<file path="config.mk">
export PLATFORM = asap7
export DESIGN_NAME = seq_signed_divider
export DESIGN_NICKNAME = d
export VERILOG_FILES = /design/src/rtl/div_pkg.sv /design/src/rtl/div_step.sv /design/src/rtl/seq_signed_divider.sv
export SDC_FILE = /design/constraint.sdc
export NUM_CORES = 1
export LEC_CHECK = 0
export ABC_AREA = 1
export BUFFER_PORTS_ARGS = -buffer_cell BUFx2_ASAP7_75t_R
export CELL_PAD_IN_SITES_DETAIL_PLACEMENT = 1
export CELL_PAD_IN_SITES_GLOBAL_PLACEMENT = 2
export CORE_MARGIN = 0.75
export CORE_UTILIZATION = 35
export CORNER = BC
export DETAILED_ROUTE_END_ITERATION = 7
export PLACE_DENSITY_LB_ADDON = 0.1
export SLEW_MARGIN = 20
export SYNTH_ARGS = -nofsm -noshare
export SYNTH_HDL_FRONTEND = slang
export SYNTH_SLANG_ARGS = --single-unit
</file>
<file path="constraint.sdc">
# times in ps, capacitances in fF
create_clock -name clk -period 358 [get_ports clk]
set_input_delay 35.8 -clock clk [delete_from_list [all_inputs] [get_ports clk]]
set_output_delay 35.8 -clock clk [all_outputs]
set_load 2 [all_outputs]
</file>
<file path="src/rtl/div_pkg.sv">
// Shared types and helpers for the sequential signed divider.
package div_pkg;

  typedef enum logic [1:0] {
    IDLE = 2'd0,
    CALC = 2'd1,
    FIX  = 2'd2,
    DONE = 2'd3
  } state_t;

  localparam int DIV_W_MIN = 4;
  localparam int DIV_W_MAX = 64;

  // Magnitude of a width-bit two's complement value, returned one bit wider
  // so that the most negative value maps to an exact positive magnitude.
  function automatic logic [DIV_W_MAX:0] abs_ext(input logic [DIV_W_MAX-1:0] value,
                                                 input int width);
    logic [DIV_W_MAX-1:0] upper;
    logic [DIV_W_MAX-1:0] ext;
    logic [DIV_W_MAX-1:0] mag;
    logic                 sign;
    upper = ~((64'd1 << width) - 64'd1);
    sign  = |((value >> (width - 1)) & 64'd1);
    ext   = sign ? (value | upper) : (value & ~upper);
    mag   = ext[DIV_W_MAX-1] ? -ext : ext;
    return {1'b0, mag};
  endfunction

endpackage

</file>
<file path="src/rtl/div_step.sv">
// One restoring-division step: shift in the next dividend bit, trial subtract.
module div_step
  import div_pkg::*;
#(
  parameter int WIDTH = 32
) (
  input  logic [WIDTH:0] rem_in,
  input  logic           msb,
  input  logic [WIDTH:0] bmag,
  output logic [WIDTH:0] rem_out,
  output logic           qbit
);

  logic [WIDTH+1:0] shifted;

  // Partial remainder never reaches 2^WIDTH, so the truncated difference is exact.
  always_comb begin
    shifted = {rem_in, msb};
    qbit    = (shifted >= {1'b0, bmag});
    rem_out = qbit ? (WIDTH+1)'(shifted - {1'b0, bmag}) : shifted[WIDTH:0];
  end

endmodule

</file>
<file path="src/rtl/seq_signed_divider.sv">
// Multi-cycle signed divider: restoring radix-2 on magnitudes, sign fix-up last.
//
// state | meaning
// ------+----------------------------------------------------------
// IDLE  | waiting for start; operands latched on accept
// CALC  | one quotient bit per cycle, count runs WIDTH-1 down to 0
// FIX   | apply signs, load q/r/div_by_zero
// DONE  | done pulse; new start accepted exactly as in IDLE
module seq_signed_divider
  import div_pkg::*;
#(
  parameter int WIDTH = 32
) (
  input  logic             clk,
  input  logic             rst,
  input  logic             start,
  input  logic [WIDTH-1:0] a,
  input  logic [WIDTH-1:0] b,
  output logic             busy,
  output logic             done,
  output logic [WIDTH-1:0] q,
  output logic [WIDTH-1:0] r,
  output logic             div_by_zero
);

  localparam int CNT_W = $clog2(WIDTH);

  if (WIDTH < DIV_W_MIN || WIDTH > DIV_W_MAX) begin : g_bad_width
    $error("seq_signed_divider: WIDTH outside supported range");
  end

  state_t           state;
  state_t           state_nxt;
  logic             accept;
  logic [CNT_W-1:0] count;
  logic [WIDTH-1:0] dvd;
  logic [WIDTH:0]   bmag;
  logic [WIDTH:0]   rem;
  logic [WIDTH-1:0] quo;
  logic             sa;
  logic             sb;
  logic             bz;
  logic [WIDTH:0]   rem_nxt;
  logic             qbit;
  logic [WIDTH-1:0] fix_q;
  logic [WIDTH-1:0] fix_r;

  div_step #(.WIDTH(WIDTH)) u_step (
    .rem_in  (rem),
    .msb     (dvd[WIDTH-1]),
    .bmag    (bmag),
    .rem_out (rem_nxt),
    .qbit    (qbit)
  );

  // State register.
  always_ff @(posedge clk) begin
    if (rst) state <= IDLE;
    else     state <= state_nxt;
  end

  // Next-state decode and handshake outputs.
  always_comb begin
    state_nxt = state;
    busy      = 1'b0;
    done      = 1'b0;
    accept    = 1'b0;
    case (state)
      IDLE: begin
        if (start) begin
          accept    = 1'b1;
          state_nxt = CALC;
        end
      end
      CALC: begin
        busy = 1'b1;
        if (count == '0) state_nxt = FIX;
      end
      FIX: begin
        busy      = 1'b1;
        state_nxt = DONE;
      end
      DONE: begin
        done = 1'b1;
        if (start) begin
          accept    = 1'b1;
          state_nxt = CALC;
        end else begin
          state_nxt = IDLE;
        end
      end
      default: state_nxt = IDLE;
    endcase
  end

  // Sign fix-up; a zero divisor forces the all-ones quotient while r falls out as a.
  always_comb begin
    fix_q = (sa ^ sb) ? -quo : quo;
    if (bz) fix_q = {WIDTH{1'b1}};
    fix_r = WIDTH'(sa ? -rem : rem);
  end

  // Operand capture, iteration datapath and result registers.
  always_ff @(posedge clk) begin
    if (rst) begin
      count       <= '0;
      dvd         <= '0;
      bmag        <= '0;
      rem         <= '0;
      quo         <= '0;
      sa          <= 1'b0;
      sb          <= 1'b0;
      bz          <= 1'b0;
      q           <= '0;
      r           <= '0;
      div_by_zero <= 1'b0;
    end else if (accept) begin
      count <= CNT_W'(WIDTH - 1);
      dvd   <= WIDTH'(abs_ext(64'(a), WIDTH));
      bmag  <= (WIDTH+1)'(abs_ext(64'(b), WIDTH));
      rem   <= '0;
      quo   <= '0;
      sa    <= a[WIDTH-1];
      sb    <= b[WIDTH-1];
      bz    <= (b == '0);
    end else if (state == CALC) begin
      rem <= rem_nxt;
      quo <= {quo[WIDTH-2:0], qbit};
      dvd <= {dvd[WIDTH-2:0], 1'b0};
      if (count != '0) count <= count - CNT_W'(1);
    end else if (state == FIX) begin
      q           <= fix_q;
      r           <= fix_r;
      div_by_zero <= bz;
    end
  end

endmodule

</file>
=== Word-level counts from Yosys, hierarchy flattened ===
Cells that the tools add are included.

* Output and inout port bits: 67
* Logic and storage cells: 60
* Bits in registers: 205

* Bitwise logic cells: 3
* Magnitude comparators: 1
* Equality and inequality tests: 5
* Reductions and logical operators: 12
* Muxes and demuxes: 21
* Add/subtract/negate cells: 6

{| class="wikitable"
|+ Operator list
! operator !! number
|-
| $mux W32 || 6
|-
| $mux W64 || 2
|-
| $neg A32 Y32 || 3
|-
| $mux W33 || 2
|-
| $ge A34 B33 Y1 || 1
|-
| $neg A33 Y33 || 1
|-
| $sub A33 B33 Y33 || 1
|-
| $logic_not A32 Y1 || 1
|-
| $mux W5 || 3
|-
| $pmux W2 S4 || 1
|-
| $reduce_or A2 Y1 || 3
|-
| $logic_not A5 Y1 || 1
|-
| $mux W1 || 5
|-
| $reduce_bool A5 Y1 || 1
|-
| $sub A5 B1 Y5 const B || 1
|-
| $eq A2 B2 Y1 const B || 2
|-
| $mux W2 || 2
|-
| $ne A2 B2 Y1 const B || 2
|-
| $reduce_and A2 Y1 || 2
|-
| $reduce_bool A2 Y1 || 2
|-
| $reduce_and A3 Y1 || 1
|-
| $eq A2 B1 Y1 const B || 1
|-
| $logic_not A2 Y1 || 1
|-
| $not A1 Y1 || 2
|-
| $xor A1 B1 Y1 || 1
|}

=== Depth between registers and ports, before layout ===
Gate-level depths: netlist of run 1.

* Depth in word-level cells: 5
* Depth in mapped cells: 14
* Mapped depth without buffers: 14

=== By module ===
Synthesis of run 1 repeated with hierarchy kept, for this count alone.

* Cells, all modules: 2256
* Area total of the unflattened synthesis: 254.173 um2

{| class="wikitable"
|+ By module, submodules not included
! module !! cells an instance !! area each (um2) !! sequential area each (um2) !! instances
|-
| seq_signed_divider || 1626 || 188.315 || 59.486 || 1
|-
| div_step || 630 || 65.858 || 0.000 || 1
|}

=== Worst setup path after synthesis of run 1 ===
OpenSTA, ideal clock, no wires.

* Path type: register -> register
* From: register dvd[31]
* To: register rem[17]
* Arrival: 267.1 ps
* Setup slack: 75.8 ps
* Buffers on the path: 1
* Cell stages (with the launch flop): 15
* Period minus slack after synthesis: 282.2 ps
* Cells stage by stage: DFFHQNx1 -> INVx1 -> NOR2x1 -> FAx1 -> INVx1 -> NOR3x1 -> OAI21x1 -> OAI21x1 -> NAND2x1 -> NAND2x2 -> AOI21x1 -> BUFx3 -> NAND2x1 -> OAI21x1 -> AOI21x1

* Word-level cells in the longest chain between the ends: 2
* Elaborated cells between the ends (all ways): 3
* Classes of those cells: add/sub: 1; order compare: 1; mux: 1

{| class="wikitable"
|+ RTL lines
! element !! RTL line !! source
|-
| start, declared || seq_signed_divider.sv:36 || <nowiki>logic [WIDTH-1:0] dvd;</nowiki>
|-
| start signal, assigned || seq_signed_divider.sv:119 || <nowiki>dvd <= WIDTH'(abs_ext(64'(a), WIDTH));</nowiki>
|-
| start signal, assigned || seq_signed_divider.sv:129 || <nowiki>dvd <= {dvd[WIDTH-2:0], 1'b0};</nowiki>
|-
| $sub A33 B33 Y33 / $ge A34 B33 Y1 (equally long branches) || div_step.sv:20, div_step.sv:19 ||
|-
| $mux W33 * || div_step.sv:20 || <nowiki>rem_out = qbit ? (WIDTH+1)'(shifted - {1'b0, bmag}) : shifted[WIDTH:0];</nowiki>
|-
| end signal, assigned || seq_signed_divider.sv:127 || <nowiki>rem <= rem_nxt;</nowiki>
|-
| end, declared || seq_signed_divider.sv:38 || <nowiki>logic [WIDTH:0] rem;</nowiki>
|}

Mark *: on every way between the ends. The rest lies on a longest branch, timed or not.
A chain may end at the register's enable or synchronous reset.

=== Worst setup path after layout of run 1 ===
* From: register bmag[1]
* To: register rem[20]

* Word-level cells in the longest chain between the ends: 2
* Elaborated cells between the ends (all ways): 3
* Classes of those cells: add/sub: 1; order compare: 1; mux: 1

{| class="wikitable"
|+ RTL lines
! element !! RTL line !! source
|-
| start, declared || seq_signed_divider.sv:37 || <nowiki>logic [WIDTH:0] bmag;</nowiki>
|-
| start signal, assigned || seq_signed_divider.sv:120 || <nowiki>bmag <= (WIDTH+1)'(abs_ext(64'(b), WIDTH));</nowiki>
|-
| $sub A33 B33 Y33 / $ge A34 B33 Y1 (equally long branches) || div_step.sv:20, div_step.sv:19 ||
|-
| $mux W33 * || div_step.sv:20 ||
|}

Marked as above.

==> results of run 1 <==
==> stage by stage <==
step | cells | hold slack (ps) | util, % | area [um^2] | power (mW)
4_1_cts | 2358 | 0.397 | 38.7 | 251 | 4.04
6_report | 2358 | 4.82 | 38.7 | 251 | 4.01
5_1_grt | 2358 | 1.15 | 38.7 | 251 | 4.17
2_1_floorplan | 1989 | 38.1 | - | 229 | 3.00
3_5_place_dp | 2302 | 41.6 | 37.4 | 243 | 3.29
3_3_place_gp | 2302 | 40.3 | 37.4 | 243 | 3.28
==> critical path: cells and delay by family, from the launching register on <==
kind | cells | cell delay [ps]
adders and majority gates | 1 | 27
and+or+nand+nor | 4 | 75
DFF | 1 | 51
AOI/OAI and AO/OA | 5 | 76
buffers and inverters | 3 | 60
==> worst paths after layout <==
check                  startpoint                   end  slack [ps]  cells past startpoint
min reg2reg     q[1]$_SDFFE_PP0P_     q[1]$_SDFFE_PP0P_          42                      1
max reg2reg  bmag[1]$_SDFFE_PP0P_  rem[20]$_SDFFE_PP0P_          17                     13
min                         a[27]  dvd[27]$_SDFFE_PP0P_           5                      5
max          bmag[1]$_SDFFE_PP0P_  rem[20]$_SDFFE_PP0P_          17                     13
==> cell usage in the layout, fill, tap and decap left out, types with 48 or more instances in the layout <==
cell type  count
AND2x2        70
DFFHQNx1     204
XOR2x2       121
AOI21x1      190
AO21x1       183
AND3x1        48
BUFx2        167
NAND2x1      191
OAI21x1       94
INVx1        276
NOR2x1       215
OA21x2       145
==> area by class of cell <==
class / count / area share (%)
inverter: 280 / 4.91
sequential: 204 / 23.7
clock inverter: 3 / 0.320
multi-input combinational: 1399 / 59.4
clock buffer: 21 / 2.05
tap: 236 / 2.74
timing repair buffer: 215 / 6.82
==> cell families (layout without fill, tap and decap cells) <==
logic type | after synthesis | count (layout) | synth area share [%]
AO/OA/AOI/OAI | 652 | 652 | 30.6
AND/OR/NAND/NOR | 593 | 593 | 23.7
buffers and inverters | 386 | 519 | 8.97
flip-flops | 204 | 204 | 26.0
XOR/XNOR | 152 | 152 | 10.7
adder cells (fa/ha/maj) | 2 | 2 | 0.146
==> state kept, by name, summed over array words and instances, names as in the netlist <==
register and flops:
rem 33, bmag 32, dvd 32, q 32, quo 32, r 32
count 5, state 2, bz 1, div_by_zero 1, sa 1, sb 1
==> per-layer routing <==
layer | vias to the layer above | GRT usage (%) | routed length (um)
M7 | - | 0 | 0
M6 | 0 | 0 | 0
M5 | 0 | 1.30 | 95
M4 | 84 | 1.75 | 279
M3 | 419 | 17.7 | 2530
M2 | 9126 | 25.2 | 2840
M1 | 6651 | - | -
==> Yosys cell counts, drive strengths merged <==
library cell  instances
AND2                 70
NOR2                219
BUF                 106
XNOR2                31
AO22                  5
INV                 280
AND5                  2
AOI211                9
AOI21               190
XOR2                121
AOI221                6
FA                    1
OA211                 5
AOI22                 2
NAND3                15
OAI21                94
NOR3                  8
AO21                183
AND3                 48
OR4                   2
OA21                145
AO32                  5
OAI22                 8
MAJ                   1
NAND2               195
OR2                  18
OR5                   1
AND4                 15
DFFHQN              204
==> timing repair <==
action / 4_1_cts / 5_1_grt
hold buffers: 32 / 0
hold endpoints to repair: 29 / 0
gates resized for setup: 0 / 0
==> power by group through the flow <==
stage / Clock, mW / Combinational (mW) / Sequential [mW]
floorplan: 0 / 1.89 / 1.11
global placement: 0 / 2.14 / 1.14
detailed placement: 0 / 2.15 / 1.14
CTS: 0.774 / 2.16 / 1.11
global route: 0.799 / 2.26 / 1.12
finish: 0.756 / 2.14 / 1.11
==> flow_metrics.env, run 1 <==
export IMPL_outcome="completed"
export IMPL_clockBufferDepth=3
export IMPL_post_route_period_util_pct=95.4
export IMPL_grt_overflow=0
export IMPL_power_frac_comb_pct=53.5
export IMPL_area_growth_pct=9.49
export IMPL_drt_vias_per_instance=6.90
export IMPL_portBuffers=133
export IMPL_fmax_mhz=2930
export IMPL_die_area_um2=733
export IMPL_clockPowerShare_pct=18.9
export IMPL_num_vias=16300
export IMPL_clockRootBuffer="BUFx8"
export IMPL_dp_slack_ps=45.2
export IMPL_wl_mm=5.75
export IMPL_drc=0
export IMPL_cts_htree_levels=1
export IMPL_post_route_min_period_ps=341
export IMPL_max_stage_delay_ps=51
export IMPL_syn_avg_cell_area_um2=0.115
export IMPL_synth_top_cell_area_share_pct=26.0
export IMPL_p_int_mw=2.29
export IMPL_ys_seq_elements=204
export IMPL_crit_path_max_fanout=32
export IMPL_grt_pass1_vias=15600
export IMPL_ios=134
export IMPL_worst_setup_path_type="reg -> reg"
export IMPL_pwr_share_seq_pct=27.7
export IMPL_swShare_pct=42.8
export IMPL_maxSlewHeadroom_pct=49.5
export IMPL_fin_ws_ps=16.6
export IMPL_coreArea_um2=648
export IMPL_dieHeight_um=27.1
export IMPL_power_density_nw_per_um2=16000
export IMPL_ant_nets=0
export IMPL_required_ps=408
export IMPL_die_w_um=27.1
export IMPL_finalSetupTns_ps=0
export IMPL_hold_path_class="in -> reg"
export IMPL_maxCapViolCount=0
export IMPL_crit_slowest_cell="DFFHQNx1"
export IMPL_numCtsBuffers=14
export IMPL_cpMostUsedCell="OAI21x1"
export IMPL_ys_seq_area_share_pct=26.0
export IMPL_leakage_nw=164
export IMPL_finalWeightedCongestion=0.582
export IMPL_synth_area_um2=229
export IMPL_path_cells="INVx1, FAx1, INVx1, NOR3x1, OAI21x1, OAI21x1, NAND2x1, NAND2x2, AOI21x1, BUFx6f, NAND2x1, OAI21x1, AOI21x1"
export IMPL_skew_ps=6.76
export IMPL_clock_sinks=204
export IMPL_drt_iter0_markers=241
export IMPL_path_clk_slew_ps=13
export IMPL_cts_setup_buffers=0
export IMPL_yosysWarnings=1
export IMPL_cts_tree="built"
export IMPL_grt_pass1_wl_mm=8.77
export IMPL_grt_max_degree=90
export IMPL_synth_cell_type_count=37
export IMPL_initial_core_util_pct=35.3
export IMPL_post_drt_wl_per_cell_um=2.44
export IMPL_ff_latch_area_um2=59.5
export IMPL_synth_top_area_cell="DFFHQNx1"
export IMPL_rsz0062_at_grt="false"
export IMPL_arrival_ps=391
export IMPL_clk_latency_ps=66
export IMPL_end_kind="register"
export IMPL_first_pass_iters=3
export IMPL_vdd_drop_max_uv=6170
export IMPL_fillers=4135
export IMPL_finalNetCount=2182
export IMPL_drive_gt1_share_pct=30.2
export IMPL_p_sw_mw=1.72
export IMPL_slew_violations=0
export IMPL_setup_viol=0
export IMPL_synth_area_top_cells="DFFHQNx1 26%, AOI21x1 9.7%, XOR2x2 8.5%, NOR2x1 8.2%, NAND2x1 7.3%"
export IMPL_multi_input_area_um2=149
export IMPL_hold_violations=0
export IMPL_crit_path_start_kind="register"
export IMPL_track_usage_pct=9.44
export IMPL_netlist_instances=1989
export IMPL_diodes=0
export IMPL_worst_pin_slew_ps=162
export IMPL_syn_nets=2057
export IMPL_place_hpwl_mm=4.52
export IMPL_rows=94
Note: power is estimated with default switching activity, not from simulation.
==> run 2: changes to the inputs <==
--- a/config.mk
+++ b/config.mk
@@ -12,6 +12,7 @@
 export CORE_MARGIN = 0.75
 export CORE_UTILIZATION = 35
 export CORNER = BC
+export CTS_BUF_LIST = BUFx4_ASAP7_75t_R
 export DETAILED_ROUTE_END_ITERATION = 7
 export PLACE_DENSITY_LB_ADDON = 0.1
 export SLEW_MARGIN = 20
==> flow_metrics.env, run 2 (same netlist as run 1, synthesis figures left out) <==
export IMPL_clock_sinks=204
export IMPL_finalNetCount=2254
export IMPL_track_usage_pct=9.68
export IMPL_dieHeight_um=27.1
export IMPL_die_w_um=27.1
export IMPL_regToRegStartpoint="bmag[1]$_SDFFE_PP0P_"
export IMPL_cp_startpoint="bmag[1]$_SDFFE_PP0P_"
export IMPL_fillers=4261
export IMPL_rows=94
export IMPL_crit_slowest_cell="DFFHQNx1"
export IMPL_finalWeightedCongestion=0.582
export IMPL_swShare_pct=43.2
export IMPL_drc=0
export IMPL_coreArea_um2=648
export IMPL_finalSetupTns_ps=0
export IMPL_vdd_drop_max_uv=6270
export IMPL_end_kind="register"
export IMPL_arrival_ps=397
export IMPL_layout_commonest_cell="INVx1"
export IMPL_power_density_nw_per_um2=15800
export IMPL_min_from="b[24]"
export IMPL_worst_pin_slew_ps=154
export IMPL_slew_violations=0
export IMPL_place_hpwl_mm=4.52
export IMPL_clockRootBuffer="BUFx4"
export IMPL_drive_gt1_share_pct=33.1
export IMPL_fmax_mhz=2950
export IMPL_hold_violations=0
export IMPL_initial_core_util_pct=35.3
export IMPL_drt_vias_per_instance=6.81
export IMPL_cts_tree="built"
export IMPL_hold_path_class="in -> reg"
export IMPL_skew_ps=6.29
export IMPL_portBuffers=133
export IMPL_required_ps=416
export IMPL_ios=134
export IMPL_worst_setup_path_type="reg -> reg"
export IMPL_outcome="completed"
export IMPL_final_cell_mix="276 x INVx1, 215 x NOR2x1, 211 x BUFx2"
export IMPL_largest_register_ffs=33
export IMPL_max_stage_delay_ps=51
export IMPL_path_cells="INVx1, FAx1, INVx1, NOR3x1, OAI21x1, OAI21x1, NAND2x1, NAND2x2, AOI21x1, BUFx6f, AOI21x1, OAI21x1, AOI21x1"
export IMPL_post_drt_wl_per_cell_um=2.39
export IMPL_p_sw_mw=1.73
export IMPL_grt_max_degree=90
export IMPL_maxSlewHeadroom_pct=51.8
export IMPL_power_frac_comb_pct=53.7
export IMPL_post_route_period_util_pct=94.7
export IMPL_die_area_um2=733
export IMPL_crit_path_start_kind="register"
export IMPL_grt_pass1_wl_mm=8.95
export IMPL_clockPowerShare_pct=18.6
export IMPL_p_int_mw=2.28
export IMPL_maxCapViolCount=0
export IMPL_setup_viol=0
export IMPL_clk_latency_ps=75
export IMPL_cts_setup_buffers=0
export IMPL_path_buf_inv=3
export IMPL_cp_top_family="compound AO/OA/AOI/OAI gates"
export IMPL_grt_pass1_vias=16100
export IMPL_leakage_nw=165
export IMPL_numCtsBuffers=40
export IMPL_clockBufferDepth=3
export IMPL_pwr_share_seq_pct=27.6
export IMPL_fin_total_pwr_mw=4.02
export IMPL_num_vias=16700
export IMPL_path_clk_slew_ps=13
export IMPL_wl_mm=5.86
export IMPL_rsz0062_at_grt="false"
export IMPL_cts_htree_levels=2
export IMPL_drt_iter0_markers=228
export IMPL_area_growth_pct=11.3
export IMPL_post_route_min_period_ps=339
export IMPL_grt_overflow=0
export IMPL_ant_nets=0
export IMPL_max_flop_register="rem"
export IMPL_first_pass_iters=4
export IMPL_crit_path_max_fanout=32
export IMPL_diodes=0
==> run 2: worst register-to-register path, stage by stage (launching register included) <==
cell	delay [ps]
DFFHQNx1	51
INVx1	25
FAx1	28
INVx1	13
NOR3x1	16
OAI21x1	17
OAI21x1	20
NAND2x1	13
NAND2x2	20
AOI21x1	18
BUFx6f	23
AOI21x1	57
OAI21x1	13
AOI21x1	11
==> run 2: worst paths after layout <==
kind,endpoint,slack (ps),cells past startpoint
worst max-delay path,rem[23]$_SDFFE_PP0P_,19,13
worst min-delay path,bmag[24]$_SDFFE_PP0P_,7,5
worst max register to register,rem[23]$_SDFFE_PP0P_,19,13
worst min register to register,q[1]$_SDFFE_PP0P_,42,1
==> run 2: final cells by class <==
class / count / area (um^2) / share of cell area, %
timing repair buffer: 261 / 20.5 / 8.02
sequential: 204 / 59.5 / 23.3
multi-input combinational: 1399 / 149 / 58.5
clock inverter: 14 / 0.904 / 0.355
clock buffer: 57 / 5.82 / 2.28
tap: 236 / 6.88 / 2.70
inverter: 280 / 12.3 / 4.83
==> run 2: power by group through the flow <==
stage	logic, mW	clock network (mW)	registers [mW]
3_3_place_gp	2.14	0	1.14
4_1_cts	2.17	0.767	1.11
3_5_place_dp	2.15	0	1.14
6_report	2.16	0.749	1.11
5_1_grt	2.27	0.801	1.12
2_1_floorplan	1.89	0	1.11
==> run 2: timing repair <==
item / in CTS / in global routing
endpoints found under the hold margin: 56 / 1
gates resized for setup: 0 / 0
hold buffers: 77 / 1
==> run 2: metrics by stage <==
stage / worst slack (ps) / instance area, um^2 / hold slack (ps) / utilization, % / instances
after global routing: 12.0 / 255 / 1.32 / 39.3 / 2451
after floorplan: 75.8 / 229 / 38.1 / - / 1989
after detailed placement: 45.2 / 243 / 41.6 / 37.4 / 2302
after CTS: 41.8 / 255 / 0.0184 / 39.3 / 2450
final: 18.9 / 255 / 7.39 / 39.3 / 2451
after global placement: 52.6 / 243 / 40.3 / 37.4 / 2302
==> run 2: routing by layer <==
| metal | up-vias | track usage (%) | routed length [um] |
|---|---|---|---|
| M2 | 9270 | 25.4 | 2870 |
| M1 | 6816 | - | - |
| M5 | 0 | 1.68 | 120 |
| M6 | 0 | 0 | 0 |
| M4 | 114 | 2.09 | 298 |
| M3 | 503 | 18.0 | 2570 |
| M7 | - | 0 | 0 |
==> run 3: changes to the inputs <==
--- a/config.mk
+++ b/config.mk
@@ -7,14 +7,12 @@
 export LEC_CHECK = 0
 export ABC_AREA = 1
 export BUFFER_PORTS_ARGS = -buffer_cell BUFx2_ASAP7_75t_R
-export CELL_PAD_IN_SITES_DETAIL_PLACEMENT = 1
-export CELL_PAD_IN_SITES_GLOBAL_PLACEMENT = 2
+export CAP_MARGIN = 10
 export CORE_MARGIN = 0.75
 export CORE_UTILIZATION = 35
 export CORNER = BC
 export CTS_BUF_LIST = BUFx4_ASAP7_75t_R
 export DETAILED_ROUTE_END_ITERATION = 7
-export PLACE_DENSITY_LB_ADDON = 0.1
 export SLEW_MARGIN = 20
 export SYNTH_ARGS = -nofsm -noshare
 export SYNTH_HDL_FRONTEND = slang
==> constraint.sdc (replaced) <==
# times in ps, capacitances in fF
create_clock -name clk -period 390 [get_ports clk]
set_input_delay 39 -clock clk [delete_from_list [all_inputs] [get_ports clk]]
set_output_delay 39 -clock clk [all_outputs]
set_load 2 [all_outputs]
==> flow_metrics.env, run 3 (same netlist as run 1, synthesis figures left out) <==
export IMPL_outcome="completed"
export IMPL_fin_ws_ps=42.5
export IMPL_wl_mm=5.17
export IMPL_vdd_drop_max_uv=5110
export IMPL_arrival_ps=402
export IMPL_skew_ps=6.26
export IMPL_dp_slack_ps=59.1
export IMPL_place_hpwl_mm=3.97
export IMPL_cts_setup_buffers=0
export IMPL_place_area_um2=240
export IMPL_clk_latency_ps=73
export IMPL_hold_violations=0
export IMPL_drive_gt1_share_pct=31.1
export IMPL_whs_ps=4.91
export IMPL_cts_tree="built"
export IMPL_finalNetCount=2198
export IMPL_dieHeight_um=27.1
export IMPL_diodes=0
export IMPL_drt_vias_per_instance=6.82
export IMPL_finish_utilization_pct=38.4
export IMPL_cts_resized=0
export IMPL_path_cells="INVx1, NOR2x1, FAx1, INVx1, NOR3x1, OAI21x1, OAI21x1, NAND2x1, NAND2x2, AOI21x1, BUFx3, NAND2x1, OAI21x1, AOI21x1"
export IMPL_area_growth_pct=8.75
export IMPL_crit_slowest_cell="DFFHQNx1"
export IMPL_power_density_nw_per_um2=14300
export IMPL_maxCapViolCount=0
export IMPL_ant_nets=0
export IMPL_pwr_share_seq_pct=28.9
export IMPL_hold_path_class="in -> reg"
export IMPL_required_ps=445
export IMPL_maxSlewHeadroom_pct=39.1
export IMPL_final_cell_mix="276 x INVx1, 215 x NOR2x1, 204 x DFFHQNx1"
export IMPL_slew_violations=0
export IMPL_p_int_mw=2.03
export IMPL_max_flop_register="rem"
export IMPL_drt_iter0_markers=220
export IMPL_clockPowerShare_pct=17.6
export IMPL_track_usage_pct=8.55
export IMPL_fmax_mhz=2880
export IMPL_instances_no_fill=2386
export IMPL_cts_htree_levels=2
export IMPL_leakage_nw=160
export IMPL_end_kind="register"
export IMPL_crit_path_max_fanout=32
export IMPL_worst_pin_slew_ps=195
export IMPL_final_cell_area_um2=249
export IMPL_worst_setup_path_type="reg -> reg"
export IMPL_rows=94
export IMPL_portBuffers=133
export IMPL_cpMostUsedCell="OAI21x1"
export IMPL_clock_sinks=204
export IMPL_coreArea_um2=648
export IMPL_first_pass_iters=3
export IMPL_grt_overflow=0
export IMPL_rsz0062_at_grt="false"
export IMPL_initial_core_util_pct=35.3
export IMPL_drc=0
export IMPL_die_w_um=27.1
export IMPL_post_route_period_util_pct=89.1
export IMPL_swShare_pct=43.1
export IMPL_grt_max_degree=90
export IMPL_grt_pass1_wl_mm=8.10
export IMPL_path_clk_slew_ps=13
export IMPL_max_stage_delay_ps=53
export IMPL_placedCellCount=2274
export IMPL_largest_register_ffs=33
export IMPL_finalSetupTns_ps=0
export IMPL_p_sw_mw=1.54
export IMPL_numCtsBuffers=39
export IMPL_clockBufferDepth=3
export IMPL_num_vias=16300
export IMPL_ios=134
export IMPL_finalWeightedCongestion=0.590
export IMPL_layout_commonest_cell="INVx1"
export IMPL_grt_pass1_vias=15400
export IMPL_post_drt_wl_per_cell_um=2.17
export IMPL_crit_path_start_kind="register"
export IMPL_reg2reg_slack_ps=43
export IMPL_power_frac_comb_pct=53.5
export IMPL_die_area_um2=733
export IMPL_setup_viol=0
export IMPL_fin_total_pwr_mw=3.56
export IMPL_clockRootBuffer="BUFx4"
export IMPL_post_route_min_period_ps=347
-- run 3: changes by cell type in the layout (fill, tap and decap cells not counted) --
cell / before / now
BUFx6f: 12 / 3
BUFx2: 211 / 184
INVx2: 15 / 12
INVx5: 1 / 0
BUFx3: 38 / 19
BUFx4: 57 / 51
-- run 3: metal layers --
metal	part of all wire (%)	GRT usage, %	routed length, um
M3	45	16.1	2340
M6	0	0	0
M4	7.0	2.24	363
M2	45	21.6	2330
M5	2.6	1.77	136
M7	0	0	0
-- run 3: worst max-delay path: cells and delay by family, from the launching register on --
| kind | cells | cell delay, ps |
|---|---|---|
| adders and majority gates | 1 | 24 |
| DFF | 1 | 53 |
| AOI/OAI and AO/OA | 5 | 73 |
| buffers and inverters | 3 | 70 |
| and+or+nand+nor | 5 | 86 |
-- run 3: path summary, 6_finish.rpt --
check | start | end | cells past startpoint
max reg2reg | dvd[31]$_SDFFE_PP0P_ | rem[17]$_SDFFE_PP0P_ | 14
min | b[12] | bmag[12]$_SDFFE_PP0P_ | 4
min reg2reg | quo[29]$_SDFFE_PP0P_ | q[29]$_SDFFE_PP0P_ | 2
max | dvd[31]$_SDFFE_PP0P_ | rem[17]$_SDFFE_PP0P_ | 14
-- run 3: cell type report --
class                   instances  area (um^2)
fillers                      3336          399
clock inverters                10        0.627
well taps                     236         6.88
flip-flops and latches        204         59.5
clock buffers                  51         5.21
repair buffers                206         15.5
multi-input cells            1399          149
inverters                     280         12.3
-- run 3: power groups by stage --
stage	Sequential, mW	Combinational, mW	Clock [mW]
6_report	1.03	1.90	0.627
5_1_grt	1.04	1.99	0.673
4_1_cts	1.03	1.91	0.641
3_5_place_dp	1.06	1.89	0
3_3_place_gp	1.05	1.88	0
2_1_floorplan	1.02	1.73	0
-- run 3: what timing repair did --
action                                 4_1_cts  5_1_grt
endpoints found under the hold margin       38        3
hold buffers                                48        3
setup endpoints to repair                    0        0
